This design was run with a modified .lib file in place of the original IHP SG13G2 PDK's. Gate delays, capacitances and power were changed (see the excerpt below), so these are not the results of the original IHP SG13G2. The PDK's .lef, .gds and wire RC files are unchanged.

## src/rtl/cpu_int_seq_if.sv

```systemverilog
// cpu_int_seq_if: vector-fetch bus plus the vector handoff to the decoder.
// master = sequencer side, slave = memory/decoder side.
interface cpu_int_seq_if #(
  parameter int DATA_WIDTH = 8,
  parameter int ADDR_WIDTH = 16,
  parameter int SRC_WIDTH  = 2
);
  logic [ADDR_WIDTH-1:0] addr;
  logic                  rd_en;
  logic                  rdy;
  logic [DATA_WIDTH-1:0] din;
  logic                  vec_valid;
  logic [ADDR_WIDTH-1:0] vec_pc;
  logic [1:0]            int_type;
  logic [SRC_WIDTH-1:0]  irq_src;
  logic                  vec_ack;

  modport master (
    output addr, rd_en, vec_valid, vec_pc, int_type, irq_src,
    input  rdy, din, vec_ack
  );

  modport slave (
    input  addr, rd_en, vec_valid, vec_pc, int_type, irq_src,
    output rdy, din, vec_ack
  );
endinterface

```

## src/rtl/cpu_int_seq.sv

```systemverilog
// 6502 reset/NMI/BRK/IRQ sequencer; CPU_INT_VECTOR_TABLE_EN selects per-channel IRQ vectors.
// Accept edge -> vec_valid on the 3rd clock with rdy high; rdy low stalls the fetch, vec_valid holds until vec_ack.
module cpu_int_seq #(
  parameter int DATA_WIDTH   = 8,
  parameter int ADDR_WIDTH   = 16,
  parameter int IRQ_CHANNELS = 4,
  parameter int SRC_WIDTH    = 2,
  parameter logic [ADDR_WIDTH-1:0] NMI_VEC   = 16'hFFFA,
  parameter logic [ADDR_WIDTH-1:0] RESET_VEC = 16'hFFFC,
`ifdef CPU_INT_VECTOR_TABLE_EN
  parameter logic [ADDR_WIDTH-1:0] IRQ_TABLE_BASE = 16'hFFE0,
`endif
  parameter logic [ADDR_WIDTH-1:0] IRQ_VEC   = 16'hFFFE
) (
  input  logic                    clk,
  input  logic                    reset_n,
  input  logic [IRQ_CHANNELS-1:0] irq_n,
  input  logic                    nmi_n,
  input  logic                    i_flag,
  input  logic                    brk_req,
  input  logic                    sync,
  output logic                    busy,
  cpu_int_seq_if.master           bus
);

  typedef enum logic [2:0] {S_RST_WAIT, S_IDLE, S_FETCH_LO, S_FETCH_HI, S_DONE} state_t;

  localparam logic [1:0] T_RESET = 2'b00;
  localparam logic [1:0] T_NMI   = 2'b01;
  localparam logic [1:0] T_IRQ   = 2'b10;
  localparam logic [1:0] T_BRK   = 2'b11;

  state_t                state, state_nxt;
  logic                  nmi_q, nmi_pend, nmi_edge, take_nmi;
  logic [ADDR_WIDTH-1:0] addr_r, addr_nxt, pc_r, pc_nxt, irq_vec_addr;
  logic                  rd_en_r, rd_en_nxt, vld_r, vld_nxt, busy_r, busy_nxt;
  logic [1:0]            type_r, type_nxt;
  logic [SRC_WIDTH-1:0]  src_r, src_nxt, irq_idx;
  logic                  irq_any;

  assign nmi_edge = nmi_q & ~nmi_n;

  // Scan from the top so the lowest-index active channel is the last write.
  always_comb begin
    irq_any = 1'b0;
    irq_idx = '0;
    for (int i = IRQ_CHANNELS - 1; i >= 0; i--) begin
      if (!irq_n[i]) begin
        irq_any = 1'b1;
        irq_idx = SRC_WIDTH'(i);
      end
    end
  end

`ifdef CPU_INT_VECTOR_TABLE_EN
  assign irq_vec_addr = IRQ_TABLE_BASE + (ADDR_WIDTH'(irq_idx) << 1);
`else
  assign irq_vec_addr = IRQ_VEC;
`endif

  always_comb begin
    state_nxt = state;
    addr_nxt  = addr_r;
    rd_en_nxt = rd_en_r;
    vld_nxt   = vld_r;
    busy_nxt  = busy_r;
    pc_nxt    = pc_r;
    type_nxt  = type_r;
    src_nxt   = src_r;
    take_nmi  = 1'b0;
    case (state)
      S_RST_WAIT: begin
        state_nxt = S_FETCH_LO;
        addr_nxt  = RESET_VEC;
        rd_en_nxt = 1'b1;
        busy_nxt  = 1'b1;
        type_nxt  = T_RESET;
        src_nxt   = '0;
      end
      S_IDLE: begin
        if (sync && (nmi_pend || brk_req || (irq_any && !i_flag))) begin
          state_nxt = S_FETCH_LO;
          rd_en_nxt = 1'b1;
          busy_nxt  = 1'b1;
          src_nxt   = '0;
          if (nmi_pend) begin
            take_nmi = 1'b1;
            addr_nxt = NMI_VEC;
            type_nxt = T_NMI;
          end else if (brk_req) begin
            addr_nxt = IRQ_VEC;
            type_nxt = T_BRK;
          end else begin
            addr_nxt = irq_vec_addr;
            type_nxt = T_IRQ;
            src_nxt  = irq_idx;
          end
        end
      end
      S_FETCH_LO: begin
        if (bus.rdy) begin
          pc_nxt[DATA_WIDTH-1:0] = bus.din;
          addr_nxt  = addr_r + ADDR_WIDTH'(1);
          state_nxt = S_FETCH_HI;
        end
      end
      S_FETCH_HI: begin
        if (bus.rdy) begin
          pc_nxt[ADDR_WIDTH-1:DATA_WIDTH] = bus.din;
          rd_en_nxt = 1'b0;
          vld_nxt   = 1'b1;
          state_nxt = S_DONE;
        end
      end
      S_DONE: begin
        if (bus.vec_ack) begin
          vld_nxt   = 1'b0;
          busy_nxt  = 1'b0;
          state_nxt = S_IDLE;
        end
      end
      default: state_nxt = S_RST_WAIT;
    endcase
  end

  always_ff @(posedge clk or negedge reset_n) begin
    if (!reset_n) begin
      state    <= S_RST_WAIT;
      nmi_q    <= 1'b1;
      nmi_pend <= 1'b0;
      addr_r   <= '0;
      rd_en_r  <= 1'b0;
      vld_r    <= 1'b0;
      busy_r   <= 1'b1;
      pc_r     <= '0;
      type_r   <= T_RESET;
      src_r    <= '0;
    end else begin
      state    <= state_nxt;
      nmi_q    <= nmi_n;
      // An edge landing mid-sequence survives until the next acceptance.
      nmi_pend <= (nmi_pend & ~take_nmi) | nmi_edge;
      addr_r   <= addr_nxt;
      rd_en_r  <= rd_en_nxt;
      vld_r    <= vld_nxt;
      busy_r   <= busy_nxt;
      pc_r     <= pc_nxt;
      type_r   <= type_nxt;
      src_r    <= src_nxt;
    end
  end

  assign bus.addr      = addr_r;
  assign bus.rd_en     = rd_en_r;
  assign bus.vec_valid = vld_r;
  assign bus.vec_pc    = pc_r;
  assign bus.int_type  = type_r;
  assign bus.irq_src   = src_r;
  assign busy          = busy_r;

endmodule

```

## src/flat_wrapper.sv

```systemverilog
// flat-port wrapper written by rule: the top's interface ports become plain ports
module cpu_int_seq_flat 
#(
  parameter int DATA_WIDTH   = 8,
  parameter int ADDR_WIDTH   = 16,
  parameter int IRQ_CHANNELS = 4,
  parameter int SRC_WIDTH    = 2,
  parameter logic [ADDR_WIDTH-1:0] NMI_VEC   = 16'hFFFA,
  parameter logic [ADDR_WIDTH-1:0] RESET_VEC = 16'hFFFC,

  parameter logic [ADDR_WIDTH-1:0] IRQ_VEC   = 16'hFFFE
)
  (clk, reset_n, irq_n, nmi_n, i_flag, brk_req, sync, busy, bus_addr, bus_rd_en, bus_vec_valid, bus_vec_pc, bus_int_type, bus_irq_src, bus_rdy, bus_din, bus_vec_ack);
  cpu_int_seq_if #(.DATA_WIDTH(DATA_WIDTH), .ADDR_WIDTH(ADDR_WIDTH), .SRC_WIDTH(SRC_WIDTH)) bus_i ();
  input  logic clk;
  input  logic reset_n;
  input  logic [IRQ_CHANNELS-1:0] irq_n;
  input  logic nmi_n;
  input  logic i_flag;
  input  logic brk_req;
  input  logic sync;
  output logic busy;
  output wire logic [$bits(bus_i.addr)-1:0] bus_addr;
  output wire logic [$bits(bus_i.rd_en)-1:0] bus_rd_en;
  output wire logic [$bits(bus_i.vec_valid)-1:0] bus_vec_valid;
  output wire logic [$bits(bus_i.vec_pc)-1:0] bus_vec_pc;
  output wire logic [$bits(bus_i.int_type)-1:0] bus_int_type;
  output wire logic [$bits(bus_i.irq_src)-1:0] bus_irq_src;
  input wire logic [$bits(bus_i.rdy)-1:0] bus_rdy;
  input wire logic [$bits(bus_i.din)-1:0] bus_din;
  input wire logic [$bits(bus_i.vec_ack)-1:0] bus_vec_ack;
  assign bus_addr = bus_i.addr;
  assign bus_rd_en = bus_i.rd_en;
  assign bus_vec_valid = bus_i.vec_valid;
  assign bus_vec_pc = bus_i.vec_pc;
  assign bus_int_type = bus_i.int_type;
  assign bus_irq_src = bus_i.irq_src;
  assign bus_i.rdy = bus_rdy;
  assign bus_i.din = bus_din;
  assign bus_i.vec_ack = bus_vec_ack;
  cpu_int_seq #(.DATA_WIDTH(DATA_WIDTH), .ADDR_WIDTH(ADDR_WIDTH), .IRQ_CHANNELS(IRQ_CHANNELS), .SRC_WIDTH(SRC_WIDTH), .NMI_VEC(NMI_VEC), .RESET_VEC(RESET_VEC), .IRQ_VEC(IRQ_VEC)) u_core (.clk(clk), .reset_n(reset_n), .irq_n(irq_n), .nmi_n(nmi_n), .i_flag(i_flag), .brk_req(brk_req), .sync(sync), .busy(busy), .bus(bus_i));
endmodule
```

## config.mk

```make
export PLATFORM = ihp-sg13g2
export DESIGN_NAME = cpu_int_seq_flat
export DESIGN_NICKNAME = d
export VERILOG_FILES = /design/src/rtl/cpu_int_seq_if.sv /design/src/rtl/cpu_int_seq.sv /design/src/flat_wrapper.sv
export SDC_FILE = /design/constraint.sdc
export NUM_CORES = 1
export LEC_CHECK = 0
export BUFFER_PORTS_ARGS = -buffer_cell sg13g2_buf_4
export CAP_MARGIN = 20
export CORE_ASPECT_RATIO = 1.5
export CORE_MARGIN = 25
export CORE_UTILIZATION = 53
export DETAILED_ROUTE_END_ITERATION = 8
export GPL_TIMING_DRIVEN = 0
export LIB_FILES = /design/modified/sg13g2_stdcell_typ_1p20V_25C.lib
export PLACE_DENSITY = 0.89
export RECOVER_POWER = 50
export SLEW_MARGIN = 20
export SYNTH_ARGS = -nofsm -noshare
export SYNTH_HDL_FRONTEND = slang
export SYNTH_SLANG_ARGS = --single-unit
export TNS_END_PERCENT = 20
```

## constraint.sdc

```tcl
create_clock -name clk -period 1.5 [get_ports clk]
set_clock_uncertainty 0.1 [all_clocks]
set_input_delay 0.225 -clock clk [delete_from_list [all_inputs] [get_ports clk]]
set_output_delay 0.225 -clock clk [all_outputs]
set_load 0.01 [all_outputs]
```

## ihp-sg13g2_excerpts/config.mk

```make
# From ihp-sg13g2/config.mk (excerpt)
# The design's config.mk overrides what is set with ?=.
export DONT_USE_CELLS += \
sg13g2_lgcp_1 \
sg13g2_sighold \
sg13g2_slgcp_1 \
sg13g2_dfrbp_2
export IO_PLACER_V ?= Metal2
export IO_PLACER_H ?= Metal3
export MIN_ROUTING_LAYER    ?= Metal2
export MAX_ROUTING_LAYER    ?= Metal5
```

## ihp-sg13g2_excerpts/tech.lef

```lef
# From ihp-sg13g2/lef/sg13g2_tech.lef (excerpt)
LAYER Metal1
  TYPE ROUTING ;
  DIRECTION HORIZONTAL ;
  PITCH 0.42 ;
  WIDTH 0.16 ;
END Metal1
LAYER Metal2
  TYPE ROUTING ;
  DIRECTION VERTICAL ;
  PITCH 0.48 ;
  WIDTH 0.20 ;
END Metal2
LAYER Metal3
  TYPE ROUTING ;
  DIRECTION HORIZONTAL ;
  PITCH 0.42 ;
  WIDTH 0.20 ;
END Metal3
LAYER Metal4
  TYPE ROUTING ;
  DIRECTION VERTICAL ;
  PITCH 0.48 ;
  WIDTH 0.20 ;
END Metal4
LAYER Metal5
  TYPE ROUTING ;
  DIRECTION HORIZONTAL ;
  PITCH 0.42 ;
  WIDTH 0.20 ;
END Metal5
# From ihp-sg13g2/lef/sg13g2_stdcell.lef (excerpt)
SITE CoreSite
  CLASS CORE ;
  SIZE 0.48 BY 3.78 ;
END CoreSite
```

## ihp-sg13g2_excerpts/setRC.tcl

```tcl
# From ihp-sg13g2/setRC.tcl (excerpt)
# Resistance in kohm and capacitance in pF, per um of wire. Final timing uses extracted values instead.
set_layer_rc -layer Metal2 -resistance 2.53519E-03 -capacitance 1.69121E-04
set_layer_rc -layer Metal3 -resistance 1.54329E-03 -capacitance 1.82832E-04
set_layer_rc -layer Metal4 -resistance 6.31424E-04 -capacitance 1.66454E-04
set_layer_rc -layer Metal5 -resistance 6.84051E-04 -capacitance 8.57431E-05
set_wire_rc -signal -resistance 2.07259E-03 -capacitance 1.73072E-04
set_wire_rc -clock -resistance 2.48603E-03 -capacitance 1.44812E-04
```

## ihp-sg13g2_excerpts/modified/cells.lib

```liberty
/* modified .lib (not the original values) */
/* Excerpt of the modified library that the flow read. It holds, for a selection of cell families,
   the type with the most instances after synthesis of run 1. It also covers part of the worst setup
   path after layout of run 1. Some of that path's arcs have their delay table, with only the index
   points near the path's slews and loads. Further tables are examples, with their first few index
   points only. Everything else is left out. */
/* /design/modified/sg13g2_stdcell_typ_1p20V_25C.lib (modified) */
library (sg13g2_stdcell_typ_1p20V_25C) {
  delay_model : table_lookup;
  capacitive_load_unit (1,pf);
  leakage_power_unit : "1pW";
  time_unit : "1ns";
  voltage_unit : "1V";
  nom_voltage : 1.2;
  power_lut_template (POWER_7x7ds1) {
    variable_1 : input_transition_time;
    variable_2 : total_output_net_capacitance;
  }
  lu_table_template (TIMING_DELAY_7x7ds1) {
    variable_1 : input_net_transition;
    variable_2 : total_output_net_capacitance;
  }
  power_lut_template (passive_POWER_7x1ds1) {
    variable_1 : input_transition_time;
  }
  cell (sg13g2_a21oi_1) {
    area : 9.072;
    cell_leakage_power : 209.493;
    pin (Y) {
      direction : "output";
      function : "!((A1*A2)+B1)";
      timing () {
        related_pin : "A1";
        timing_sense : negative_unate;
        timing_type : combinational;
        cell_rise (TIMING_DELAY_7x7ds1) {
          index_1 ("0.0186, 0.0966");
          index_2 ("0.001, 0.0234");
          values ( \
            "0.0455029, 0.173342", \
            "0.0704684, 0.204827" \
          );
        }
      }
    }
    pin (A1) {
      direction : "input";
      capacitance : 0.00268239;
    }
    pin (A2) {
      direction : "input";
      capacitance : 0.00271405;
    }
    pin (B1) {
      direction : "input";
      capacitance : 0.00256168;
    }
  }
  cell (sg13g2_and2_1) {
    area : 9.072;
    cell_leakage_power : 239.441;
    pin (X) {
      direction : "output";
      function : "(A*B)";
      timing () {
        related_pin : "A";
        timing_sense : positive_unate;
        timing_type : combinational;
        cell_rise (TIMING_DELAY_7x7ds1) {
          index_1 ("0.0186, 0.0966");
          index_2 ("0.001, 0.0234");
          values ( \
            "0.0563529, 0.11482", \
            "0.0837141, 0.143008" \
          );
        }
      }
    }
    pin (A) {
      direction : "input";
      capacitance : 0.00251713;
    }
    pin (B) {
      direction : "input";
      capacitance : 0.00251076;
    }
  }
  cell (sg13g2_buf_2) {
    area : 9.072;
    pin (X) {
      direction : "output";
      function : "A";
      timing () {
        related_pin : "A";
        timing_sense : positive_unate;
        timing_type : combinational;
        cell_rise (TIMING_DELAY_7x7ds1) {
          index_1 ("0.0186, 0.0966, 0.174");
          index_2 ("0.001, 0.0468");
          values ( \
            "0.0420512, 0.0946515", \
            "0.0701313, 0.123542", \
            "0.0882998, 0.142822" \
          );
        }
      }
    }
    pin (A) {
      direction : "input";
      capacitance : 0.00209541;
    }
  }
  cell (sg13g2_buf_4) {
    area : 14.5152;
    cell_leakage_power : 560.008;
    pin (X) {
      direction : "output";
      function : "A";
    }
    pin (A) {
      direction : "input";
      capacitance : 0.00296172;
    }
  }
  cell (sg13g2_dfrbpq_1) {
    area : 48.9888;
    cell_leakage_power : 699.407;
    pin (Q) {
      direction : "output";
      function : "IQ";
      timing () {
        related_pin : "CLK";
        timing_sense : non_unate;
        timing_type : rising_edge;
        cell_fall (TIMING_DELAY_7x7ds1) {
          index_1 ("0.0186, 0.0966, 0.174");
          index_2 ("0.0234, 0.039");
          values ( \
            "0.19448, 0.22667", \
            "0.229573, 0.261891", \
            "0.25306, 0.285342" \
          );
        }
      }
    }
    pin (CLK) {
      direction : "input";
      capacitance : 0.00326822;
      internal_power () {
        rise_power (passive_POWER_7x1ds1) {
          index_1 ("0.0186, 0.0966");
          values ( \
            "0.0180063, 0.0173766" \
          );
        }
      }
    }
    pin (D) {
      direction : "input";
      capacitance : 0.00167515;
    }
    pin (RESET_B) {
      direction : "input";
      capacitance : 0.00600226;
    }
    ff (IQ,IQN) {
      clear : "RESET_B'";
      clocked_on : "CLK";
      next_state : "D";
    }
  }
  cell (sg13g2_inv_1) {
    area : 5.4432;
    cell_leakage_power : 94.5048;
    pin (Y) {
      direction : "output";
      function : "!(A)";
      timing () {
        related_pin : "A";
        timing_sense : negative_unate;
        timing_type : combinational;
        cell_rise (TIMING_DELAY_7x7ds1) {
          index_1 ("0.0186, 0.0966");
          index_2 ("0.001, 0.0234, 0.039");
          values ( \
            "0.0131614, 0.054334, 0.0820077", \
            "0.0254934, 0.0815226, 0.110299" \
          );
        }
      }
    }
    pin (A) {
      direction : "input";
      capacitance : 0.00341227;
    }
  }
  cell (sg13g2_mux2_1) {
    area : 18.144;
    cell_leakage_power : 453.264;
    pin (X) {
      direction : "output";
      function : "(!S*A0)+(S*A1)";
      timing () {
        related_pin : "A0";
        timing_sense : positive_unate;
        timing_type : combinational;
        cell_rise (TIMING_DELAY_7x7ds1) {
          index_1 ("0.0186, 0.0966");
          index_2 ("0.001, 0.0234, 0.039");
          values ( \
            "0.0668757, 0.126655, 0.16423", \
            "0.0969375, 0.156998, 0.194655" \
          );
        }
      }
      internal_power () {
        related_pin : "S";
        rise_power (POWER_7x7ds1) {
          index_1 ("0.0186, 0.0966, 0.174");
          index_2 ("0.001, 0.0234, 0.039");
          values ( \
            "0.0110737, 0.011538, 0.0115715", \
            "0.0109622, 0.011403, 0.0114743", \
            "0.0109242, 0.0112786, 0.0113537" \
          );
        }
      }
    }
    pin (A0) {
      direction : "input";
      capacitance : 0.00250249;
    }
    pin (A1) {
      direction : "input";
      capacitance : 0.00259615;
    }
    pin (S) {
      direction : "input";
      capacitance : 0.00454528;
    }
  }
  cell (sg13g2_nand2_1) {
    area : 7.2576;
    cell_leakage_power : 124.306;
    pin (Y) {
      direction : "output";
      function : "!(A*B)";
    }
    pin (A) {
      direction : "input";
      capacitance : 0.00320338;
    }
    pin (B) {
      direction : "input";
      capacitance : 0.00330571;
    }
  }
  cell (sg13g2_nand3_1) {
    area : 9.072;
    pin (Y) {
      direction : "output";
      function : "!(A*B*C)";
      timing () {
        related_pin : "C";
        timing_sense : negative_unate;
        timing_type : combinational;
        cell_fall (TIMING_DELAY_7x7ds1) {
          index_1 ("0.0966, 0.174, 0.3294");
          index_2 ("0.001, 0.0234, 0.039");
          values ( \
            "0.0886954, 0.239426, 0.339394", \
            "0.106881, 0.267696, 0.368981", \
            "0.131876, 0.316109, 0.423229" \
          );
        }
      }
    }
    pin (A) {
      direction : "input";
      capacitance : 0.00319654;
    }
    pin (B) {
      direction : "input";
      capacitance : 0.00334053;
    }
    pin (C) {
      direction : "input";
      capacitance : 0.00330688;
    }
  }
  cell (sg13g2_nor2_1) {
    area : 7.2576;
    cell_leakage_power : 151.75;
    pin (Y) {
      direction : "output";
      function : "!(A+B)";
      timing () {
        related_pin : "A";
        timing_sense : negative_unate;
        timing_type : combinational;
        cell_rise (TIMING_DELAY_7x7ds1) {
          index_1 ("0.0186, 0.0966");
          index_2 ("0.001, 0.0234");
          values ( \
            "0.0364947, 0.150438", \
            "0.0570812, 0.177515" \
          );
        }
      }
    }
    pin (A) {
      direction : "input";
      capacitance : 0.00361841;
    }
    pin (B) {
      direction : "input";
      capacitance : 0.00347368;
    }
  }
  cell (sg13g2_o21ai_1) {
    area : 9.072;
    cell_leakage_power : 241.882;
    pin (Y) {
      direction : "output";
      function : "!((A1+A2)*B1)";
      timing () {
        related_pin : "A1";
        timing_sense : negative_unate;
        timing_type : combinational;
        cell_rise (TIMING_DELAY_7x7ds1) {
          index_1 ("0.0186, 0.0966");
          index_2 ("0.001, 0.0234, 0.039");
          values ( \
            "0.0588205, 0.196792, 0.291266", \
            "0.0839065, 0.225308, 0.320031" \
          );
        }
      }
      internal_power () {
        related_pin : "B1";
        rise_power (POWER_7x7ds1) {
          index_1 ("0.0186, 0.0966, 0.174");
          index_2 ("0.001, 0.0234, 0.039");
          values ( \
            "0.00188149, 0.00245205, 0.00244358", \
            "0.0017111, 0.00218983, 0.00223313", \
            "0.00187584, 0.00202912, 0.00218061" \
          );
        }
      }
    }
    pin (A1) {
      direction : "input";
      capacitance : 0.00273096;
    }
    pin (A2) {
      direction : "input";
      capacitance : 0.00270589;
    }
    pin (B1) {
      direction : "input";
      capacitance : 0.0025998;
    }
  }
  cell (sg13g2_or3_1) {
    area : 12.7008;
    cell_leakage_power : 225.558;
    pin (X) {
      direction : "output";
      function : "(A+B+C)";
      timing () {
        related_pin : "A";
        timing_sense : positive_unate;
        timing_type : combinational;
        cell_rise (TIMING_DELAY_7x7ds1) {
          index_1 ("0.0186, 0.0966");
          index_2 ("0.001, 0.0234, 0.039");
          values ( \
            "0.0451895, 0.0925379, 0.123135", \
            "0.0738094, 0.121434, 0.152003" \
          );
        }
      }
    }
    pin (A) {
      direction : "input";
      capacitance : 0.00230886;
    }
    pin (B) {
      direction : "input";
      capacitance : 0.00224959;
    }
    pin (C) {
      direction : "input";
      capacitance : 0.00213874;
    }
  }
}
```

(results with the modified .lib)
## The excerpt's cells in the synthesized netlist of run 1

Cells by type:

| cell type | number | area (um^2) |
|---|---|---|
| dfrbpq_1 | 44 | 2,155.5 |
| mux2_1 | 23 | 417.3 |
| nand2_1 | 19 | 137.9 |
| o21ai_1 | 18 | 163.3 |
| nand3_1 | 15 | 136.1 |
| a21oi_1 | 14 | 127.0 |
| nor2_1 | 12 | 87.1 |
| and2_1 | 8 | 72.6 |
| inv_1 | 8 | 43.5 |
| or3_1 | 4 | 50.8 |
| buf_4 | 3 | 43.5 |
| buf_2 | 3 | 27.2 |
| other types (16) | 44 | 480.7 |
| all cells | 215 | 3,942.6 |

## Slew, load and delay along the final worst setup path of run 1

Loads are pin plus wire capacitance. Wire resistance can move a delay away from a plain table lookup.

- Kind: register to register
- Launch clock arrival: 0.1550 ns

Arcs:

| cell type | pins | edge in and out | input wire delay (ns) | slew at the input (ns) | load capacitance (pF) | arc delay (ns) |
|---|---|---|---|---|---|---|
| dfrbpq_1 | CLK to Q | rise to fall | 0.0000 | 0.0332 | 0.0293 | 0.2130 |
| o21ai_1 | A1 to Y | fall to rise | 0.0004 | 0.0888 | 0.0078 | 0.1240 |
| nand3_1 | C to Y | rise to fall | 0.0000 | 0.0988 | 0.0116 | 0.1604 |
| o21ai_1 | A2 to Y | fall to rise | 0.0001 | 0.1343 | 0.0029 | 0.0989 |
| buf_2 | A to X | rise to rise | 0.0000 | 0.0722 | 0.0223 | 0.0859 |
| buf_2 | A to X | rise to rise | 0.0001 | 0.0423 | 0.0205 | 0.0730 |
| buf_1 | A to X | rise to rise | 0.0001 | 0.0391 | 0.0379 | 0.1233 |
| buf_4 | A to X | rise to rise | 0.0002 | 0.1196 | 0.0196 | 0.1026 |
| buf_2 | A to X | rise to rise | 0.0001 | 0.0298 | 0.0455 | 0.0965 |
| nand3_1 | A to Y | rise to fall | 0.0010 | 0.0761 | 0.0053 | 0.0968 |

- Arrival time: 1.3315 ns
- Required time: 1.4354 ns
- Slack: 0.1039 ns

(results with the modified .lib)
==> metrics, run 1 <==
CTS Buf Count=9; antenna violations before repair=0; vias in the first global route=1864; Synth top area share=0.5467; Reg clk slew, reported paths=0.04 ns; first-pass GRT wire length=12.78 mm; critical path depth in cells=9; critical path endpoint=u_core.bus.addr[11]$_DFFE_PN0P_; grt total ovfl=0; top area cells in the synthesized netlist=dfrbpq_1 55%, mux2_1 11%, o21ai_1 4.1%; commonest non-fill, non-tap cell in the layout=buf_4; CTS root buf=buf_4; CTS tree=built; synthesized net count=235; critical path required time=1.44 ns; P&R area growth vs syn=24.53%; kind of critical path=reg2reg; layout net count=318; Die Ht=155.6 um; RR Startpoint=u_core.nmi_pend$_DFF_PN0_; crit-path max cell delay=0.21 ns; Core Footprint=7103 um^2; htree depth=3; Cell Pwr Density=1200 nW/um^2; setup ws final=0.1039 ns; DRC errors left=0; slowest CP cell=dfrbpq_1; fraction of layout instances using a drive strength above 1=0.2000; DR vias/cell=6.143; crit-path leading delay family=buffers and inverters; Place WS=-0.01679 ns; CP startpoint kind=flip-flop; max-cap viol count=0; Fin. Hold Viols=0; Yosys warnings=1; Worst Max-Slew Pin Slew=0.2966 ns; fillers=351; CTS Hold Bufs=0; largest net degree at the start of global routing=9; Starting DRT DRC Count=94; top cell type by total area after synthesis=dfrbpq_1; die area=18740 um^2; distinct cell type count after synthesis=28; GPL Wtd Cong=0.5249; crit share post-route=0.9308; worst vdd ir=9394 uV; Reg2Reg Depth=9; Final Max Tran Viols=0; DP HPWL=6.781 mm; Most used DFF post-synth=dfrbpq_1; Max-slew headroom=0.8817; TAP cells=0; status=completed; Post-Route WL=8.292 mm; CP arrival=1.33 ns; Hold Crit Class=in2reg; Syn Area/Cell=18.34 um^2; CP startpoint=u_core.nmi_pend$_DFF_PN0_; sequential share of the synthesized area=0.5467; Gate Count Post-Synth=215; Power Total=5.889 mW; Max FO, Critical Path=8; most frequent CP cell=buf_2; chip width=120.4 um; Seq cells post-synth=44; Static Leak=276.2 nW; Mapped Area=3943 um^2; PortBufs=57; initial core utilization=0.5550; row cnt=27; Worst R2R End=u_core.bus.addr[11]$_DFFE_PN0P_; WL/cell=27.64 um; antenna viol nets, final=0; diode count=0; Ports=59; via count=1843; Setup crit end kind=flip-flop; RSZ-0062 raised after global routing=false; pins over their fanout limit=0; endpoints failing setup=0; fmax=0.7163 GHz; Final min period=1.396 ns; most frequent cells in the layout=51 x buf_4, 44 x dfrbpq_1, 34 x buf_1, 23 x mux2_1, 19 x nand2_1; total global-route track usage=0.06364; Worst R2R Setup Slack=0.10 ns; Sink Count=44; Max Root-Sink Buffers=2; CP bufs+invs=5; first drt pass iteration count=4; critical-path cell list=o21ai_1 -> nand3_1 -> o21ai_1 -> buf_2 -> buf_2 -> buf_1 -> buf_4 -> buf_2 -> nand3_1; Clk Latency, worst-skew pair=0.16 ns
==> area by class of cell <==
cell class                      instances  area [um^2]  area share
Multi-Input combinational cell        153         1628      0.3315
Sequential cell                        44         2156      0.4390
Clock inverter                          4        21.77    0.004435
Buffer                                 10        116.1     0.02365
Clock buffer                            9        130.6     0.02661
Timing Repair Buffer                   72        814.7      0.1659
Inverter                                8        43.55    0.008869
==> routing by layer <==
layer | share of wire | GRT usage | routed length (um)
Metal2 | 0.59 | 0.1804 | 4914
Metal5 | 0 | 0 | 0
Metal4 | 0.020 | 0 | 162
Metal3 | 0.39 | 0.08509 | 3215
==> cell families (layout without fill, tap and decap cells) <==
| group | count (synthesis) | in the layout | synth area share |
|---|---|---|---|
| AOI/OAI and AO/OA | 36 | 36 | 0.08558 |
| buffers and inverters | 18 | 103 | 0.04050 |
| DFF | 44 | 44 | 0.5467 |
| muxes | 23 | 23 | 0.1058 |
| and+or+nand+nor | 94 | 94 | 0.2214 |
==> through the flow <==
stage / TNS, ns / hold slack [ns] / util / instances / area (um^2)
final: 0 / 0.1272 / 0.6912 / 300 / 4910
after global routing: 0 / 0.1098 / 0.6912 / 300 / 4910
after CTS: 0 / 0.05451 / 0.7073 / 299 / 5024
after detailed placement: -0.04156 / 0.1286 / 0.6858 / 286 / 4872
after global placement: 0 / 0.1248 / 0.6715 / 272 / 4770
after floorplan: 0 / 0.1162 / - / 215 / 3943
==> cell usage after synthesis, types with 2 or more instances <==
| master | count |
|---|---|
| nand2_1 | 19 |
| inv_1 | 8 |
| nand3_1 | 15 |
| and2_1 | 8 |
| buf_1 | 3 |
| nor2_1 | 12 |
| mux2_1 | 23 |
| nand4_1 | 7 |
| or2_1 | 2 |
| a22oi_1 | 2 |
| nor3_1 | 7 |
| or3_1 | 4 |
| nand2b_1 | 6 |
| buf_2 | 3 |
| buf_4 | 3 |
| and3_1 | 4 |
| nor2b_1 | 4 |
| a21oi_1 | 14 |
| dfrbpq_1 | 44 |
| a21o_1 | 2 |
| o21ai_1 | 18 |
==> registers in the layout, indices dropped and copies added (netlist names) <==
| register | cells |
|---|---|
| u_core.state | 3 |
| u_core.busy | 1 |
| u_core.bus.irq_src | 2 |
| u_core.bus.vec_valid | 1 |
| u_core.bus.int_type | 2 |
| u_core.bus.rd_en | 1 |
| u_core.bus.vec_pc | 16 |
| u_core.nmi_q | 1 |
| u_core.bus.addr | 16 |
| u_core.nmi_pend | 1 |
==> worst register-to-register path: stages (launching register included) <==
cell,delay (ns)
dfrbpq_1,0.21
o21ai_1,0.12
nand3_1,0.16
o21ai_1,0.10
buf_2,0.09
buf_2,0.07
buf_1,0.12
buf_4,0.10
buf_2,0.10
nand3_1,0.10
==> where the power goes <==
group / switching [mW] / internal [mW]
combinational: 0.746 / 0.879
sequential: 0.215 / 3.54
clock: 0.268 / 0.239
==> how the worst min path moves through the flow <==
| stage | from | endpoint | slack, ns | cells past startpoint |
|---|---|---|---|---|
| after floorplan | u_core.nmi_q$_DFF_PN1_ | u_core.nmi_pend$_DFF_PN0_ | 0.12 | 1 |
| after global placement | u_core.nmi_q$_DFF_PN1_ | u_core.nmi_pend$_DFF_PN0_ | 0.12 | 1 |
| after detailed placement | u_core.nmi_q$_DFF_PN1_ | u_core.nmi_pend$_DFF_PN0_ | 0.13 | 1 |
| after CTS | nmi_n | u_core.nmi_q$_DFF_PN1_ | 0.05 | 2 |
| after global routing | bus_din[7] | u_core.bus.vec_pc[7]$_DFFE_PN0P_ | 0.11 | 2 |
| final | bus_din[7] | u_core.bus.vec_pc[7]$_DFFE_PN0P_ | 0.13 | 2 |
==> timing repair <==
action                                  CTS  global route
hold endpoints to repair                  0             0
endpoints found under the setup margin    0             7
setup buffers                             0             1
resized for setup                         0             1
(Power assumes the default switching activity.)
==> run 2: changes to the inputs <==
- CORE_MARGIN: 25 -> unset
(results with the modified .lib)
==> run 2 against run 1 <==
  * Global-route usage rose by 1.9 points
  * Clock power is 3% higher
  * Die area shrank 21%
==> metrics, run 2 (synthesized netlist as in run 1, its figures left out) <==
Die Ht=140.6 um (was 155.6 um); Ports=59 (unchanged); fraction of layout instances using a drive strength above 1=0.1433 (was 0.2000); placed inst area=4872 um^2 (unchanged); placed cell count=286 (unchanged); pins over their fanout limit=0 (unchanged); crit share post-route=0.9155 (was 0.9308); CP bufs+invs=6 (was 5); DR WL Metal3=3.403 mm (was 3.215 mm); CTS tree=built (unchanged); Clk Latency, worst-skew pair=0.16 ns (about the same); fin cells=300 (unchanged); register area=2156 um^2 (unchanged); RR Startpoint=u_core.state[2]$_DFFE_PN0P_ (was u_core.nmi_pend$_DFF_PN0_); Fin. Hold Viols=0 (unchanged); max-cap viol count=0 (unchanged); die area=14830 um^2 (was 18740 um^2); row cnt=27 (unchanged); Final min period=1.373 ns (was 1.396 ns); P&R area growth vs syn=23.79% (was 24.53%); Design Area, Final=4881 um^2 (was 4910 um^2); Sink Count=44 (unchanged); crit-path max cell delay=0.16 ns (was 0.21 ns); diode count=0 (unchanged); critical-path cell list=buf_4 -> nor2_1 -> nand3_1 -> o21ai_1 -> buf_2 -> buf_2 -> buf_1 -> buf_4 -> buf_2 -> nand3_1 (was o21ai_1 -> nand3_1 -> o21ai_1 -> buf_2 -> buf_2 -> buf_1 -> buf_4 -> buf_2 -> nand3_1); Starting DRT DRC Count=149 (was 94); CTS root buf=buf_4 (unchanged); WL/cell=27.64 um (about the same); Max FO, Critical Path=8 (unchanged); Setup crit end kind=flip-flop (unchanged); vias in the first global route=1917 (was 1864); antenna viol nets, final=0 (unchanged); chip width=105.4 um (was 120.4 um); via count=1914 (was 1843); Multi-input gate area=1628 um^2 (unchanged); fmax=0.7282 GHz (was 0.7163 GHz); most frequent cells in the layout=44 x dfrbpq_1, 38 x buf_1, 34 x buf_4, 23 x mux2_1, 19 x nand2_1 (was 51 x buf_4, 44 x dfrbpq_1, 34 x buf_1, 23 x mux2_1, 19 x nand2_1); RSZ-0062 raised after global routing=false (unchanged); CP startpoint kind=flip-flop (unchanged); slowest CP cell=dfrbpq_1 (unchanged); status=completed (unchanged); Metal4 wire length=271 um (was 162 um); Core Footprint=7152 um^2 (was 7103 um^2); critical path required time=1.44 ns (about the same); Final Max Tran Viols=0 (unchanged); largest net degree at the start of global routing=9 (unchanged); fillers=348 (was 351); most frequent CP cell=buf_2 (unchanged); endpoints failing setup=0 (unchanged); Hold Crit Class=in2reg (unchanged); antenna violations before repair=0 (unchanged); CTS Hold Bufs=0 (unchanged); initial core utilization=0.5512 (was 0.5550); Max-slew headroom=0.8967 (was 0.8817); Reg clk slew, reported paths=0.04 ns (about the same); worst vdd ir=8102 uV (was 9394 uV); total global-route track usage=0.08277 (was 0.06364); Metal2 WL=4.616 mm (was 4.914 mm); first-pass GRT wire length=13.31 mm (was 12.78 mm); grt total ovfl=0 (unchanged); DP HPWL=6.565 mm (was 6.781 mm); first drt pass iteration count=4 (unchanged); TAP cells=0 (unchanged); commonest non-fill, non-tap cell in the layout=dfrbpq_1 (was buf_4); CP arrival=1.31 ns (was 1.33 ns); Post-Route WL=8.291 mm (was 8.292 mm); min-delay src=nmi_n (was bus_din[7]); Worst Max-Slew Pin Slew=0.2591 ns (was 0.2966 ns); PortBufs=57 (unchanged); htree depth=3 (unchanged); setup_tns=0 ns (unchanged); Max Root-Sink Buffers=2 (unchanged); Cell Pwr Density=1200 nW/um^2 (about the same); CP startpoint=u_core.state[2]$_DFFE_PN0P_ (was u_core.nmi_pend$_DFF_PN0_); top sig layer=Metal4 (unchanged); Static Leak=284.1 nW (was 276.2 nW); GPL Wtd Cong=0.4820 (was 0.5249); layout net count=318 (unchanged); DR vias/cell=6.380 (was 6.143); CTS Buf Count=9 (unchanged); Worst R2R Setup Slack=0.13 ns (was 0.10 ns); crit-path leading delay family=buffers and inverters (unchanged); kind of critical path=reg2reg (unchanged); DRC errors left=0 (unchanged)
-- run 2: cell count changes in the layout (fill, tap and decap cells not counted), sizes merged --
cell / change
buf: -13
dlygate4sd2: +13
-- run 2: layout make-up --
type | count | share of cell area
flip-flops and latches | 44 | 0.4416
multi-input cells | 153 | 0.3335
repair buffers | 72 | 0.1610
clock buffers | 9 | 0.02677
plain buffers | 10 | 0.02379
inverters | 8 | 0.008922
clock inverters | 4 | 0.004461
-- run 2: layer usage --
layer	up-vias	global-route usage
Metal5	-	0
Metal4	0	0
Metal3	57	0.1139
Metal2	895	0.2305
Metal1	962	-
-- run 2: power by group --
part / switching (mW) / total (mW) / internal, mW
Sequential: 0.206 / 3.75 / 3.54
Combinational: 0.753 / 1.59 / 0.835
Clock: 0.281 / 0.521 / 0.240
-- run 2: worst paths after layout --
| path | cells after the start | endpoint |
|---|---|---|
| max | 10 | u_core.bus.addr[11]$_DFFE_PN0P_ |
| min | 2 | u_core.nmi_q$_DFF_PN1_ |
| max reg2reg | 10 | u_core.bus.addr[11]$_DFFE_PN0P_ |
| min reg2reg | 1 | u_core.nmi_pend$_DFF_PN0_ |
| max in group asynchronous | 4 | u_core.bus.addr[14]$_DFFE_PN0P_ |
| min in group asynchronous | 2 | u_core.bus.vec_pc[5]$_DFFE_PN0P_ |
-- run 2: stage by stage --
stage	power, mW	hold slack, ns	worst slack (ns)	utilization
final	5.855	0.06279	0.1268	0.6824
after global routing	6.105	0.05820	0.02489	0.6824
after CTS	6.045	0.05537	0.06441	0.7024
after detailed placement	5.528	0.1291	-0.0008341	0.6811
after global placement	5.423	0.1212	0.1966	0.6669
after floorplan	4.707	0.1162	0.2990	-
-- run 2: repair_timing --
action	CTS	global route
endpoints found under the setup margin	0	6
setup buffers	0	1
resized for setup	0	1
==> run 3: changes to the inputs <==
- ABC_AREA: unset -> 1
- CORE_UTILIZATION: 53 -> 47
- PLACE_DENSITY: 0.89 -> 0.85
- clock period: 1.5 -> 1.2 ns (I/O delays scaled with it)
(results with the modified .lib)
==> run 3 against run 2 <==
  * The run now ends with negative setup slack unresolved
  * Non-clock buffer count up 20
  * Register-to-register slack worse by 0.24 ns
  * Critical endpoint is now u_core.bus.addr[7]$_DFFE_PN0P_
  * Combinational power up 21%
  * Synthesized area down 7.5%
  * Via count down 6.8%
  * Die area up 3.1%
  * Cell count up 8.0%
  * Global-route usage down 1.0 points
  * Critical path type unchanged
  * Critical path depth unchanged
  * Maximum frequency up 4.6%
==> metrics, run 3 <==
setup_tns=-0.5188 ns (was 0 ns); register area=2168 um^2 (was 2156 um^2); chip width=106.9 um (was 105.4 um); fillers=403 (was 348); Post-Route WL=7.751 mm (was 8.291 mm); max-cap viol count=0 (unchanged); most frequent cell after synthesis=dfrbpq_1 (unchanged); via count=1783 (was 1914); grt total ovfl=0 (unchanged); RSZ-0062 raised after global routing=true (was false); NetSw=1.521 mW (was 1.240 mW); Max FO, Critical Path=4 (was 8); Final Max Tran Viols=0 (unchanged); Worst Max-Slew Pin Slew=0.2048 ns (was 0.2591 ns); worst vdd ir=16500 uV (was 8102 uV); htree depth=3 (unchanged); placed inst area=4563 um^2 (was 4872 um^2); Clk pwr share=0.091 (was 0.089); row cnt=28 (was 27); combinational family with the most area after synthesis=simple AND/OR/NAND/NOR gates (unchanged); fin cells=324 (was 300); sequential share of the synthesized area=0.5911 (was 0.5467); Worst R2R Setup Slack=-0.11 ns (was 0.13 ns); WL/cell=23.92 um (was 27.64 um); CP arrival=1.26 ns (was 1.31 ns); die area=15280 um^2 (was 14830 um^2); Fin. Hold Viols=0 (unchanged); endpoints failing setup=8 (was 0); Die Ht=142.9 um (was 140.6 um); Starting DRT DRC Count=102 (was 149); layout net count=342 (was 318); CTS Buf Count=9 (unchanged); Sw Share=0.2111 (was 0.2118); setup ws final=-0.1132 ns (was 0.1268 ns); Ports=59 (unchanged); Seq cells post-synth=44 (unchanged); Yosys warnings=1 (unchanged); post-synthesis simple-gate area fraction=0.1881 (was 0.2214); sequential share of power=0.642 (was 0.640); combinational power share=0.267 (was 0.271); Reg clk slew, reported paths=0.04 ns (about the same); top cell type by total area after synthesis=dfrbpq_1 (unchanged); Cell Pwr Density=1456 nW/um^2 (was 1200 nW/um^2); Synth top area share=0.5911 (was 0.5467); top area cells in the synthesized netlist=dfrbpq_1 59%, o21ai_1 6.2%, nor2_1 5.8% (was dfrbpq_1 55%, mux2_1 11%, o21ai_1 4.1%); DP HPWL=5.720 mm (was 6.565 mm); Final min period=1.313 ns (was 1.373 ns); Syn Area/Cell=17.04 um^2 (was 18.34 um^2); largest net degree at the start of global routing=9 (unchanged); mux contribution to synthesized area=0.03980 (was 0.1058); DRC errors left=0 (unchanged); Hold Crit Class=in2reg (unchanged); CTS tree=built (unchanged); Setup crit end kind=flip-flop (unchanged); kind of critical path=reg2reg (unchanged); Max-slew headroom=0.9183 (was 0.8967); first-pass GRT wire length=11.89 mm (was 13.31 mm); DR vias/cell=5.503 (was 6.380); vias in the first global route=1775 (was 1917); Max Root-Sink Buffers=2 (unchanged); most frequent cells in the layout=48 x buf_1, 48 x buf_4, 37 x dfrbpq_1, 34 x inv_1, 25 x o21ai_1 (was 44 x dfrbpq_1, 38 x buf_1, 34 x buf_4, 23 x mux2_1, 19 x nand2_1); XOR/XNOR Fraction of Synth Area=0.003980 (was 0); initial core utilization=0.4818 (was 0.5512); Sink Count=44 (unchanged); crit share post-route=1.094 (was 0.9155); Multi-input gate area=1314 um^2 (was 1628 um^2); CTS root buf=buf_4 (unchanged); antenna violations before repair=0 (unchanged); CP startpoint kind=flip-flop (unchanged); Static Leak=319.5 nW (was 284.1 nW); fraction of layout instances using a drive strength above 1=0.2778 (was 0.1433); Design Area, Final=4946 um^2 (was 4881 um^2); Gate Count Post-Synth=214 (was 215); Internal=5.681 mW (was 4.615 mW); Final Core Density=0.6534 (was 0.6824); distinct cell type count after synthesis=28 (unchanged); antenna viol nets, final=0 (unchanged); status=complete, but fails checks (was completed); Clk Latency, worst-skew pair=0.17 ns (was 0.16 ns); violated checks=negative setup slack; PortBufs=58 (was 57); GPL Wtd Cong=0.5367 (was 0.4820); synth cell count leaders=44 x dfrbpq_1, 34 x inv_1, 29 x nor2_1, 25 x o21ai_1, 16 x nand2_1 (was 44 x dfrbpq_1, 23 x mux2_1, 19 x nand2_1, 18 x o21ai_1, 15 x nand3_1); Most used DFF post-synth=dfrbpq_1 (unchanged); placed cell count=282 (was 286); first drt pass iteration count=4 (unchanged); fmax=0.7615 GHz (was 0.7282 GHz); Mapped Area=3647 um^2 (was 3943 um^2); P&R area growth vs syn=35.62% (was 23.79%); diode count=0 (unchanged); pins over their fanout limit=0 (unchanged); TAP cells=0 (unchanged); Core Footprint=7570 um^2 (was 7152 um^2); total global-route track usage=0.07247 (was 0.08277); critical path required time=1.15 ns (was 1.44 ns); complex-gate fraction of the synthesized area=0.1109 (was 0.08558); synthesized net count=234 (was 235)
-- run 3: power groups by stage --
stage / sequential [mW] / clock, mW / combinational [mW]
floorplan: 4.68 / 0 / 0.889
global route: 4.67 / 0.733 / 2.11
finish: 4.62 / 0.656 / 1.92
global placement: 4.63 / 0 / 1.75
detailed placement: 4.64 / 0 / 1.83
CTS: 4.62 / 0.674 / 1.97
-- run 3: layer usage --
| layer | track usage | wire length, um | vias to the layer above |
|---|---|---|---|
| Metal1 | - | - | 953 |
| Metal2 | 0.1981 | 4590 | 800 |
| Metal3 | 0.1015 | 3049 | 30 |
| Metal4 | 0.001256 | 112 | 0 |
| Metal5 | 0 | 0 | - |
-- run 3: logic make-up (layout without fill, tap and decap cells) --
kind of cell | Yosys count | count (layout)
simple gates | 78 | 78
buf+inv | 41 | 151
mux | 8 | 8
xor+xnor | 1 | 1
compound gates | 42 | 42
flops | 44 | 44
-- run 3: metrics by stage --
stage                     setup WS, ns  hold slack (ns)  power [mW]
after floorplan               -0.07446           0.1162       5.571
after global placement         -0.2219           0.1200       6.371
after detailed placement       -0.2485           0.1246       6.471
after CTS                     -0.07476         0.003823       7.267
after global routing           -0.1775          0.02922       7.514
final                          -0.1132          0.04022       7.202
-- run 3: what timing repair did --
| action | in CTS | in global routing |
|---|---|---|
| setup buffers | 17 | 11 |
| endpoints found under the setup margin | 17 | 19 |
| hold endpoints to repair | 0 | 1 |
| resized for setup | 15 | 14 |
| gates cloned | 0 | 0 |
| hold buffers | 0 | 1 |
| pin swaps | 11 | 16 |
-- run 3: critical path, cell delays in order, from the launching register on --
cell	delay (ns)
dfrbpq_2	0.21
inv_4	0.02
nor3_2	0.09
a21oi_2	0.08
or4_1	0.17
buf_1	0.07
nor2b_2	0.06
nand2_2	0.07
nor3_2	0.15
xnor2_1	0.11
nand2_1	0.07
-- run 3: worst paths after layout --
path                                              from                         endpoint  cells past startpoint
min in group asynchronous                      reset_n   u_core.bus.addr[5]$_DFFE_PN0P_                      2
min                                        bus_vec_ack      u_core.state[2]$_DFFE_PN0P_                      2
max                        u_core.state[1]$_DFFE_PN0P_   u_core.bus.addr[7]$_DFFE_PN0P_                     10
min reg2reg                     u_core.nmi_q$_DFF_PN1_        u_core.nmi_pend$_DFF_PN0_                      1
max in group asynchronous                      reset_n  u_core.bus.addr[12]$_DFFE_PN0P_                      3
max reg2reg                u_core.state[1]$_DFFE_PN0P_   u_core.bus.addr[7]$_DFFE_PN0P_                     10
-- run 3: final cells by class --
cell class,count,share of cell area
clock inverter,4,0.004402
clock buffer,9,0.02641
timing repair buffer,97,0.2150
sequential,44,0.4384
multi-input combinational,129,0.2656
buffer,5,0.007704
inverter,36,0.04255
